File: src/rtl/arm_lsu_pkg.sv
// Shared definitions for the load/store unit: access sizes, fault codes,
// FSM state encoding and the big-endian lane shift helper.
package arm_lsu_pkg;

   localparam logic [1:0] SZ_BYTE = 2'b00;
   localparam logic [1:0] SZ_HALF = 2'b01;
   localparam logic [1:0] SZ_WORD = 2'b10;
   localparam logic [1:0] SZ_RSVD = 2'b11;

   localparam logic [1:0] FLT_NONE  = 2'b00;
   localparam logic [1:0] FLT_ALIGN = 2'b01;
   localparam logic [1:0] FLT_BUS   = 2'b10;

   typedef enum logic [2:0] {
      ST_IDLE,
      ST_LOAD,
      ST_RMW_RD,
      ST_STORE,
      ST_RESP
   } lsu_state_t;

   // Right-shift that brings the addressed big-endian lane down to bit 0.
   function automatic logic [4:0] lane_shift(input logic [1:0] size, input logic [1:0] a_lo);
      logic [4:0] sh;
      sh = 5'd0;
      if (size == SZ_BYTE)
         sh = {~a_lo, 3'b000};
      else if (size == SZ_HALF)
         sh = {~a_lo[1], 4'b0000};
      return sh;
   endfunction

endpackage

File: src/rtl/arm_lsu_lane.sv
// Combinational lane logic: load extract/extend and sub-word store merge
// on a big-endian memory word.
module arm_lsu_lane
   import arm_lsu_pkg::*;
(
   input  logic [1:0]  i_addr_lo,
   input  logic [1:0]  i_size,
   input  logic        i_signed,
   input  logic [31:0] i_mem_rdata,
   input  logic [31:0] i_wdata,
   output logic [31:0] o_load_data,
   output logic [31:0] o_merge_data
);

   logic [4:0]  w_shift;
   logic [31:0] w_shifted;
   logic [31:0] w_mask;

   assign w_shift   = lane_shift(i_size, i_addr_lo);
   assign w_shifted = i_mem_rdata >> w_shift;

   always_comb begin
      o_load_data = i_mem_rdata;
      w_mask      = 32'hFFFF_FFFF;
      case (i_size)
         SZ_BYTE: begin
            o_load_data = {{24{i_signed & w_shifted[7]}}, w_shifted[7:0]};
            w_mask      = 32'h0000_00FF << w_shift;
         end
         SZ_HALF: begin
            o_load_data = {{16{i_signed & w_shifted[15]}}, w_shifted[15:0]};
            w_mask      = 32'h0000_FFFF << w_shift;
         end
         default: ;
      endcase
   end

   // Store data is right-justified; move it up into its lane and splice.
   assign o_merge_data = (i_mem_rdata & ~w_mask) | ((i_wdata << w_shift) & w_mask);

endmodule

File: src/rtl/arm_lsu.sv
// Load/store unit driving a single big-endian word memory port; sub-word
// stores are done as read-modify-write.
module arm_lsu
   import arm_lsu_pkg::*;
#(
   parameter bit ALIGN_FAULT = 1'b1
)
(
   input  logic        clk,
   input  logic        rst_n,
   input  logic        req_valid,
   output logic        req_ready,
   input  logic        req_write,
   input  logic [1:0]  req_size,
   input  logic        req_signed,
   input  logic [31:0] req_addr,
   input  logic [31:0] req_wdata,
   output logic        resp_valid,
   output logic [31:0] resp_rdata,
   output logic [1:0]  resp_fault,
   output logic [31:0] mem_addr,
   output logic [31:0] mem_wdata,
   output logic        mem_we,
   input  logic        mem_excpt,
   input  logic [31:0] mem_rdata
);

   lsu_state_t  r_state;
   lsu_state_t  w_state_next;
   logic [1:0]  r_addr_lo;
   logic [1:0]  r_size;
   logic        r_signed;
   logic [31:0] r_wdata;
   logic [31:0] r_rdata;
   logic [1:0]  r_fault;
   logic [31:0] r_mem_addr;
   logic [31:0] r_mem_wdata;

   logic        w_misaligned;
   logic        w_align_flt;
   logic [31:0] w_acc_addr;
   logic        w_accept;
   logic [31:0] w_load_data;
   logic [31:0] w_merge_data;

   always_comb begin
      w_misaligned = 1'b0;
      w_acc_addr   = req_addr;
      case (req_size)
         SZ_HALF: begin
            w_misaligned = req_addr[0];
            w_acc_addr   = ALIGN_FAULT ? req_addr : {req_addr[31:1], 1'b0};
         end
         SZ_WORD: begin
            w_misaligned = |req_addr[1:0];
            w_acc_addr   = ALIGN_FAULT ? req_addr : {req_addr[31:2], 2'b00};
         end
         default: ;
      endcase
   end

   // The reserved size faults regardless of the alignment policy.
   assign w_align_flt = (req_size == SZ_RSVD) | (ALIGN_FAULT & w_misaligned);
   assign w_accept    = (r_state == ST_IDLE) & req_valid;

   always_ff @(posedge clk or negedge rst_n) begin
      if (!rst_n)
         r_state <= ST_IDLE;
      else
         r_state <= w_state_next;
   end

   always_comb begin
      w_state_next = r_state;
      case (r_state)
         ST_IDLE: begin
            if (req_valid) begin
               if (w_align_flt)
                  w_state_next = ST_RESP;
               else if (!req_write)
                  w_state_next = ST_LOAD;
               else if (req_size == SZ_WORD)
                  w_state_next = ST_STORE;
               else
                  w_state_next = ST_RMW_RD;
            end
         end
         ST_LOAD:   w_state_next = ST_RESP;
         ST_RMW_RD: w_state_next = mem_excpt ? ST_RESP : ST_STORE;
         ST_STORE:  w_state_next = ST_RESP;
         ST_RESP:   w_state_next = ST_IDLE;
         default:   w_state_next = ST_IDLE;
      endcase
   end

   arm_lsu_lane u_lane (
      .i_addr_lo    (r_addr_lo),
      .i_size       (r_size),
      .i_signed     (r_signed),
      .i_mem_rdata  (mem_rdata),
      .i_wdata      (r_wdata),
      .o_load_data  (w_load_data),
      .o_merge_data (w_merge_data)
   );

   always_ff @(posedge clk or negedge rst_n) begin
      if (!rst_n) begin
         r_addr_lo   <= 2'b00;
         r_size      <= SZ_BYTE;
         r_signed    <= 1'b0;
         r_wdata     <= 32'd0;
         r_rdata     <= 32'd0;
         r_fault     <= FLT_NONE;
         r_mem_addr  <= 32'd0;
         r_mem_wdata <= 32'd0;
      end else begin
         if (w_accept) begin
            r_addr_lo <= w_acc_addr[1:0];
            r_size    <= req_size;
            r_signed  <= req_signed;
            r_wdata   <= req_wdata;
            r_rdata   <= 32'd0;
            r_fault   <= w_align_flt ? FLT_ALIGN : FLT_NONE;
            if (!w_align_flt) begin
               r_mem_addr <= {w_acc_addr[31:2], 2'b00};
               if (req_write && req_size == SZ_WORD)
                  r_mem_wdata <= req_wdata;
            end
         end
         case (r_state)
            ST_LOAD: begin
               if (mem_excpt)
                  r_fault <= FLT_BUS;
               else
                  r_rdata <= w_load_data;
            end
            ST_RMW_RD: begin
               if (mem_excpt)
                  r_fault <= FLT_BUS;
               else
                  r_mem_wdata <= w_merge_data;
            end
            ST_STORE: begin
               if (mem_excpt)
                  r_fault <= FLT_BUS;
            end
            default: ;
         endcase
      end
   end

   // Decoded from the async-reset state so mem_we drops the moment rst_n falls.
   assign req_ready  = (r_state == ST_IDLE);
   assign resp_valid = (r_state == ST_RESP);
   assign mem_we     = (r_state == ST_STORE);
   assign resp_rdata = r_rdata;
   assign resp_fault = r_fault;
   assign mem_addr   = r_mem_addr;
   assign mem_wdata  = r_mem_wdata;

endmodule
File: config.mk
export PLATFORM = ihp-sg13g2
export DESIGN_NAME = arm_lsu
export DESIGN_NICKNAME = d
export VERILOG_FILES = /design/src/rtl/arm_lsu_pkg.sv /design/src/rtl/arm_lsu_lane.sv /design/src/rtl/arm_lsu.sv
export SDC_FILE = /design/constraint.sdc
export NUM_CORES = 1
export LEC_CHECK = 0
export ABC_AREA = 1
export BUFFER_PORTS_ARGS = -buffer_cell sg13g2_buf_2
export CORE_ASPECT_RATIO = 0.75
export CORE_MARGIN = 18
export CORE_UTILIZATION = 45
export DETAILED_ROUTE_END_ITERATION = 10
export PLACE_DENSITY = 0.7
export SYNTH_ARGS = -nofsm -noshare
export SYNTH_HDL_FRONTEND = slang
export SYNTH_SLANG_ARGS = --single-unit
File: constraint.sdc
create_clock -name clk -period 1.29 [get_ports clk]
set_input_delay 0 -clock clk [delete_from_list [all_inputs] [get_ports clk]]
set_output_delay 0 -clock clk [all_outputs]
set_load 0.02 [all_outputs]
==> impl_metrics.csv, run 1 <==
group,metric,value,unit
logic_synthesis,synth_xor_area_frac,0,
grt,grt.total_usage,0.112,
routing,dr.first_iter.drc_count,347,
grt,antenna_found_initial,0,
sta,slew_headroom,0.905,
finish,antenna_cells,0,
placed_design,portBuffers,202,
finish,stdcell_count,1274,
sta,period_minus_slack,1.22,ns
pwr,switching_share,0.298,
routing,via_per_inst,5.68,
clock_network,clockBufferDepth,3,
routing,postRouteAntennaNets,0,
floorplan,dieArea,0.0427,sq mm
worst_setup_path,cp_slowest_cell,"dfrbpq_2",
routing,drt-total-wl,36.3,mm
logic_synthesis,yosys_warnings,1,
pwr,power_leakage,754,nW
clock_network,clk-insertion-delay-late,0.37,ns
worst_setup_path,crit_type,"flip-flop to flip-flop",
logic_synthesis,yosysTopAreaCellShare,0.511,
worst_setup_path,crit_chain,"nor2_2 -> nand2_2 -> buf_8 -> buf_1 -> o21ai_1 -> nand2_1 -> nand3_1 -> nand2_1 -> nand2_1 -> nand2_1",
finish,drive_gt1_frac,0.268,
sta,fin_crit_sh,0.944,
grt,grt-ovfl-total,0,
logic_synthesis,synth_area,0.0130,sq mm
floorplan,pin_count,205,
status,status,"complete, but fails checks",
pwr,internal_power,15.3,mW
logic_synthesis,syn_area_per_cell,15.6,sq um
placed_design,dp.cells,1102,
sta,drv_slew,0,
clock_network,tritoncts,"done",
logic_synthesis,ys_ff_latch,136,
status,violations,"fanout limit",
grt,grt_pass1_wl,54.4,mm
logic_synthesis,syn_inst,835,
floorplan,die_y,183,um
sta,worstMarginPinSlew,0.237,ns
floorplan,core-area,0.0282,sq mm
sta,hold_viol,0,
pwr,max-vdd-ir-drop,33.9,mV
finish,nets,1372,
floorplan,tapCellCount,0,
logic_synthesis,synth_comb_area_leader,"simple AND/OR/NAND/NOR gates",
worst_setup_path,cpMostUsedCell,"nand2_1",
clock_network,cts_max_level,5,
logic_synthesis,synth_top_cell_by_area,"dfrbpq_1",
sta,fmaxAchievable,821,MHz
routing,vias,7232,
worst_setup_path,slowest_delay,0.20,ns
sta,rsz0062_at_grt,"yes",
placed_design,place_area,0.0154,sq mm
placed_design,dp_hpwl,26.7,mm
worst_setup_path,cp_max_fo,8,
grt,grt_max_degree,17,
logic_synthesis,synth-simple-area-share,0.191,
finish,design_area,0.0188,sq mm
floorplan,dieWidth,233,um
clock_network,cts_buffers,49,
worst_hold_path,hp-class,"primary input to asynchronous set/reset pin",
routing,wl_per_cell,28.5,um
routing,drc,0,
logic_synthesis,synthDistinctLibCells,25,
pwr,p_sw,6.49,mW
routing,dr.pass1.iters,5,
clock_network,cts_root_buf,"buf_8",
grt,grt_pass1_vias,7693,
floorplan,start_util,0.463,
sta,setup_viol,0,
sta,drv_fanout,1,
worst_setup_path,worst_ep_required_time,1.53,ns
logic_synthesis,synthMuxAreaShare,0.0682,
pwr,clockPowerShare,0.242,
logic_synthesis,yosysSeqAreaShare,0.511,
finish,area_delta_synth_final,44.4,%
pwr,p_per_area,1160,mW/mm^2
worst_setup_path,end_kind,"flip-flop",
logic_synthesis,netlist_top_cells_area,"dfrbpq_1 51%, nand2_1 9.0%, a21oi_1 7.0%, mux2_1 6.8%, o21ai_1 5.0%",
clock_network,clock-sinks,136,
placed_design,gp_congestion,0.577,
logic_synthesis,synth_compound_area_frac,0.155,
floorplan,placementRows,38,
flow_run,maxCapViolCount,0,
clock_network,clk_pin_slew,0.03,ns
pwr,seqPwrFrac,0.423,
worst_setup_path,start_kind,"flip-flop",
pwr,p_comb_frac,0.335,
sta,skew,0.0109,ns
worst_setup_path,cp.arrival,1.46,ns
-- kinds of logic after synthesis --
| kind of cell | Yosys count |
|---|---|
| flip-flops | 136 |
| multiplexers | 49 |
| other | 1 |
| buffers and inverters | 132 |
| AND/OR/NAND/NOR | 306 |
| AO/OA/AOI/OAI | 211 |
-- placed cells by master (no fill, tap or decap), drive strengths merged --
master and n:
a21oi 102, o21ai 72, mux2 49, and2 1
a22oi 19, nor2 30, dfrbpq 136, tielo 2
nor2b 50, nand3 43, buf 387, nand2 166
nand2b 9, dlygate4sd3 102, inv 81, a21o 18
nor3 6, nor4 1
-- registers in the layout, summed over array words and instances (netlist names) --
signal and cells:
r_wdata 32, r_size 2, r_state 3, mem_addr 30
r_signed 1, mem_wdata 32, r_addr_lo 2, resp_fault 2
resp_rdata 32
-- worst max-delay path: cells and delay by family, from the launching register on --
| family | cells | cell delay [ns] |
|---|---|---|
| flip-flops | 1 | 0.20 |
| AND/OR/NAND/NOR | 7 | 0.51 |
| buffers and inverters | 2 | 0.23 |
| AO/OA/AOI/OAI | 1 | 0.14 |
-- metal layers --
metal	up-vias	global-route usage	wire (um)
Metal2	3333	0.251	17500
Metal5	-	0	0
Metal1	3740	-	-
Metal3	159	0.198	17700
Metal4	0	0.00300	1140
-- power by group through the flow --
stage          registers, mW  logic [mW]  clock network [mW]
6_report                9.20        7.29                5.27
5_1_grt                 9.36        7.92                5.52
4_1_cts                 9.15        7.00                5.29
3_5_place_dp            9.18        6.77                   0
3_3_place_gp            9.17        6.70                   0
2_1_floorplan           9.78        3.53                   0
-- Yosys cell counts --
library cell	instances
buf_8	5
a21oi_1	101
nor2_2	3
mux2_1	49
nor2b_1	39
nor2_1	27
inv_1	71
nand2_2	5
o21ai_1	72
nor2b_2	11
a21oi_2	1
nand3_1	43
nor3_1	6
and2_1	1
nor4_1	1
a21o_1	18
inv_2	2
a22oi_1	19
buf_4	5
buf_2	15
nand2_1	161
dfrbpq_1	136
nand2b_1	9
tielo	1
buf_1	34
-- timing repair --
item	4_1_cts	5_1_grt
pin swaps	0	10
setup buffers	0	13
hold buffers	102	0
hold endpoints to repair	134	0
resized for setup	1	32
setup endpoints to repair	1	91
-- worst paths after layout --
| path | startpoint | end | slack (ns) | cells past startpoint |
|---|---|---|---|---|
| min | rst_n | resp_rdata[27]$_DFF_PN0_ | 0.01 | 2 |
| max | r_size[1]$_DFFE_PN0P_ | mem_wdata[28]$_DFF_PN0_ | 0.07 | 10 |
| min in group clk | req_addr[3] | mem_addr[3]$_DFFE_PN0P_ | 0.19 | 3 |
| min reg2reg | mem_wdata[24]$_DFF_PN0_ | mem_wdata[24]$_DFF_PN0_ | 0.30 | 2 |
| max reg2reg | r_size[1]$_DFFE_PN0P_ | mem_wdata[28]$_DFF_PN0_ | 0.07 | 10 |
| max in group asynchronous | rst_n | mem_addr[27]$_DFFE_PN0P_ | 0.91 | 3 |
-- cell type report --
class | instances | area, sq um
clock buffers | 49 | 1500
clock inverters | 8 | 43.5
fillers | 1343 | 9360
inverters | 73 | 412
multi-input cells | 566 | 5420
flip-flops and latches | 136 | 6670
tie cells | 2 | 14.5
repair buffers | 440 | 4780
-- stage by stage --
stage	setup slack [ns]	hold WS [ns]	util	power [mW]	TNS, ns
detailed placement	0.0238	0.181	0.548	15.9	0
CTS	0.0420	0.00830	0.662	21.4	0
global route	-0.0176	0.0107	0.668	22.8	-0.0645
finish	0.0726	0.0130	0.668	21.8	0
floorplan	0.159	0.0970	-	13.3	0
global placement	0.0629	0.173	0.548	15.9	0
Note: power is estimated with default switching activity, not from simulation.
==> inputs of run 2 (changes only) <==
--- a/config.mk
+++ b/config.mk
@@ -12,6 +12,8 @@
 export CORE_UTILIZATION = 45
 export DETAILED_ROUTE_END_ITERATION = 10
 export PLACE_DENSITY = 0.7
+export RECOVER_POWER = 100
+export SETUP_SLACK_MARGIN = 0.1
 export SYNTH_ARGS = -nofsm -noshare
 export SYNTH_HDL_FRONTEND = slang
 export SYNTH_SLANG_ARGS = --single-unit
==> impl_metrics.csv, run 2 (same netlist as run 1, synthesis figures left out) <==
group,metric,value,unit
finish,stdcell_count,1295,
routing,postRouteAntennaNets,0,
worst_setup_path,cp.arrival,1.45,ns
sta,worstMarginPinSlew,0.275,ns
flow_run,maxCapViolCount,0,
worst_setup_path,crit_type,"flip-flop to flip-flop",
finish,final_cell_mix,"192 x buf_1, 136 x nand2_1, 131 x dfrbpq_1",
placed_design,dp_hpwl,26.7,mm
clock_network,clockBufferDepth,3,
grt,grt_pass1_vias,7722,
grt,grt-ovfl-total,0,
status,violations,"fanout limit",
clock_network,clk_pin_slew,0.02,ns
clock_network,clock-sinks,136,
finish,nets,1393,
worst_setup_path,end_kind,"flip-flop",
clock_network,tritoncts,"done",
sta,hold_viol,0,
floorplan,tapCellCount,0,
routing,via_per_inst,5.72,
routing,dr.pass1.iters,5,
floorplan,dieWidth,233,um
pwr,p_per_area,1140,mW/mm^2
floorplan,core-area,0.0282,sq mm
worst_setup_path,reg2regPathDepth,9,
routing,wl_metal3,17.9,mm
sta,period_minus_slack,1.20,ns
grt,antenna_found_initial,0,
floorplan,start_util,0.463,
clock_network,cts_max_level,5,
status,status,"complete, but fails checks",
pwr,seqPwrFrac,0.415,
grt,grt.total_usage,0.113,
clock_network,cts_root_buf,"buf_8",
pwr,p_sw,6.70,mW
finish,drive_gt1_frac,0.236,
sta,drv_slew,0,
pwr,internal_power,15.4,mW
sta,drv_fanout,1,
pwr,switching_share,0.303,
routing,drc,0,
pwr,clockPowerShare,0.239,
finish,final_common_cell,"buf_1",
sta,skew,0.00748,ns
placed_design,gp_congestion,0.577,
sta,layout_setup_ws,0.0860,ns
clock_network,clk-insertion-delay-late,0.37,ns
routing,drt-total-wl,37.5,mm
floorplan,die_y,183,um
sta,rsz0062_at_grt,"yes",
routing,wl_per_cell,29.0,um
placed_design,pre_cts_ws,0.0238,ns
sta,setup_viol,0,
worst_setup_path,cp_max_fo,7,
worst_hold_path,hold_depth,5,
routing,vias,7413,
finish,antenna_cells,0,
pwr,power_leakage,725,nW
finish,area_delta_synth_final,48.5,%
placed_design,dp.cells,1102,
worst_setup_path,worst_ep_required_time,1.54,ns
pwr,finalPower,22.1,mW
floorplan,pin_count,205,
placed_design,portBuffers,202,
floorplan,dieArea,0.0427,sq mm
worst_hold_path,hp-class,"primary input to flip-flop",
grt,grt_pass1_wl,54.9,mm
pwr,max-vdd-ir-drop,37.1,mV
pwr,p_comb_frac,0.346,
sta,fmaxAchievable,831,MHz
routing,dr.first_iter.drc_count,370,
sta,tns,0,ns
clock_network,cts_buffers,49,
routing,wl_metal2,18.2,mm
worst_setup_path,start_kind,"flip-flop",
sta,fin_crit_sh,0.933,
finish,final_util,0.687,
sta,slew_headroom,0.890,
floorplan,placementRows,38,
grt,grt_max_degree,17,
routing,wl_metal4,1.39,mm
-- run 2: changes by cell type in the layout (fill, tap and decap cells not counted), moves of 11 or more --
cell     change
buf_2      -113
buf_1      +112
nand2_1     -24
nand2_2     +24
a21oi_1     -13
a21oi_2     +13
buf_8       +11
-- run 2: path summary, 6_finish.rpt --
| check | from | to | slack (ns) |
|---|---|---|---|
| max | r_state[0]$_DFFE_PN0P_ | mem_wdata[27]$_DFF_PN0_ | 0.09 |
| min | req_size[0] | r_state[2]$_DFFE_PN0P_ | 0.04 |
| min reg2reg | mem_wdata[25]$_DFF_PN0_ | mem_wdata[25]$_DFF_PN0_ | 0.29 |
| min in group asynchronous | rst_n | resp_rdata[1]$_DFF_PN0_ | 0.10 |
| max in group asynchronous | rst_n | r_wdata[5]$_DFFE_PN0P_ | 0.49 |
| max reg2reg | r_state[0]$_DFFE_PN0P_ | mem_wdata[27]$_DFF_PN0_ | 0.09 |
-- run 2: through the flow --
step,instance area [sq um],hold slack [ns]
finish,19400,0.0439
global route,19400,0.0586
CTS,18700,0.00830
detailed placement,15400,0.181
global placement,15400,0.173
floorplan,13100,0.0970
-- run 2: layout make-up --
| type | instances | area [sq um] |
|---|---|---|
| Clock buffer | 49 | 1500 |
| Clock inverter | 8 | 43.5 |
| Fill cell | 1344 | 8820 |
| Inverter | 73 | 419 |
| Multi-Input combinational cell | 566 | 5640 |
| Sequential cell | 136 | 6670 |
| Tie cell | 2 | 14.5 |
| Timing Repair Buffer | 461 | 5080 |
-- run 2: power groups by stage --
stage,Clock [mW],Sequential [mW],Combinational (mW)
4_1_cts,5.29,9.16,7.04
3_5_place_dp,0,9.18,6.77
5_1_grt,5.52,9.35,8.30
3_3_place_gp,0,9.17,6.70
2_1_floorplan,0,9.78,3.53
6_report,5.28,9.19,7.67
-- run 2: repair_timing --
| item | in CTS | in global routing |
|---|---|---|
| setup endpoints to repair | 77 | 109 |
| pin swaps | 4 | 38 |
| setup buffers | 2 | 31 |
| hold buffers | 103 | 0 |
| gates resized for setup | 17 | 132 |
| hold endpoints to repair | 134 | 0 |
-- run 2: worst max-delay path, stage by stage (launching register included) --
cell,delay (ns)
dfrbpq_2,0.19
buf_2,0.08
nor4_2,0.18
buf_4,0.16
buf_1,0.08
nor2_2,0.06
buf_2,0.09
buf_8,0.08
a22oi_1,0.09
nand2_2,0.06
-- run 2: per-layer routing --
layer	vias to the layer above	share of wire	track usage
Metal1	3780	-	-
Metal2	3408	0.49	0.257
Metal3	222	0.48	0.198
Metal4	3	0.037	0.00207
Metal5	-	0.00021	0
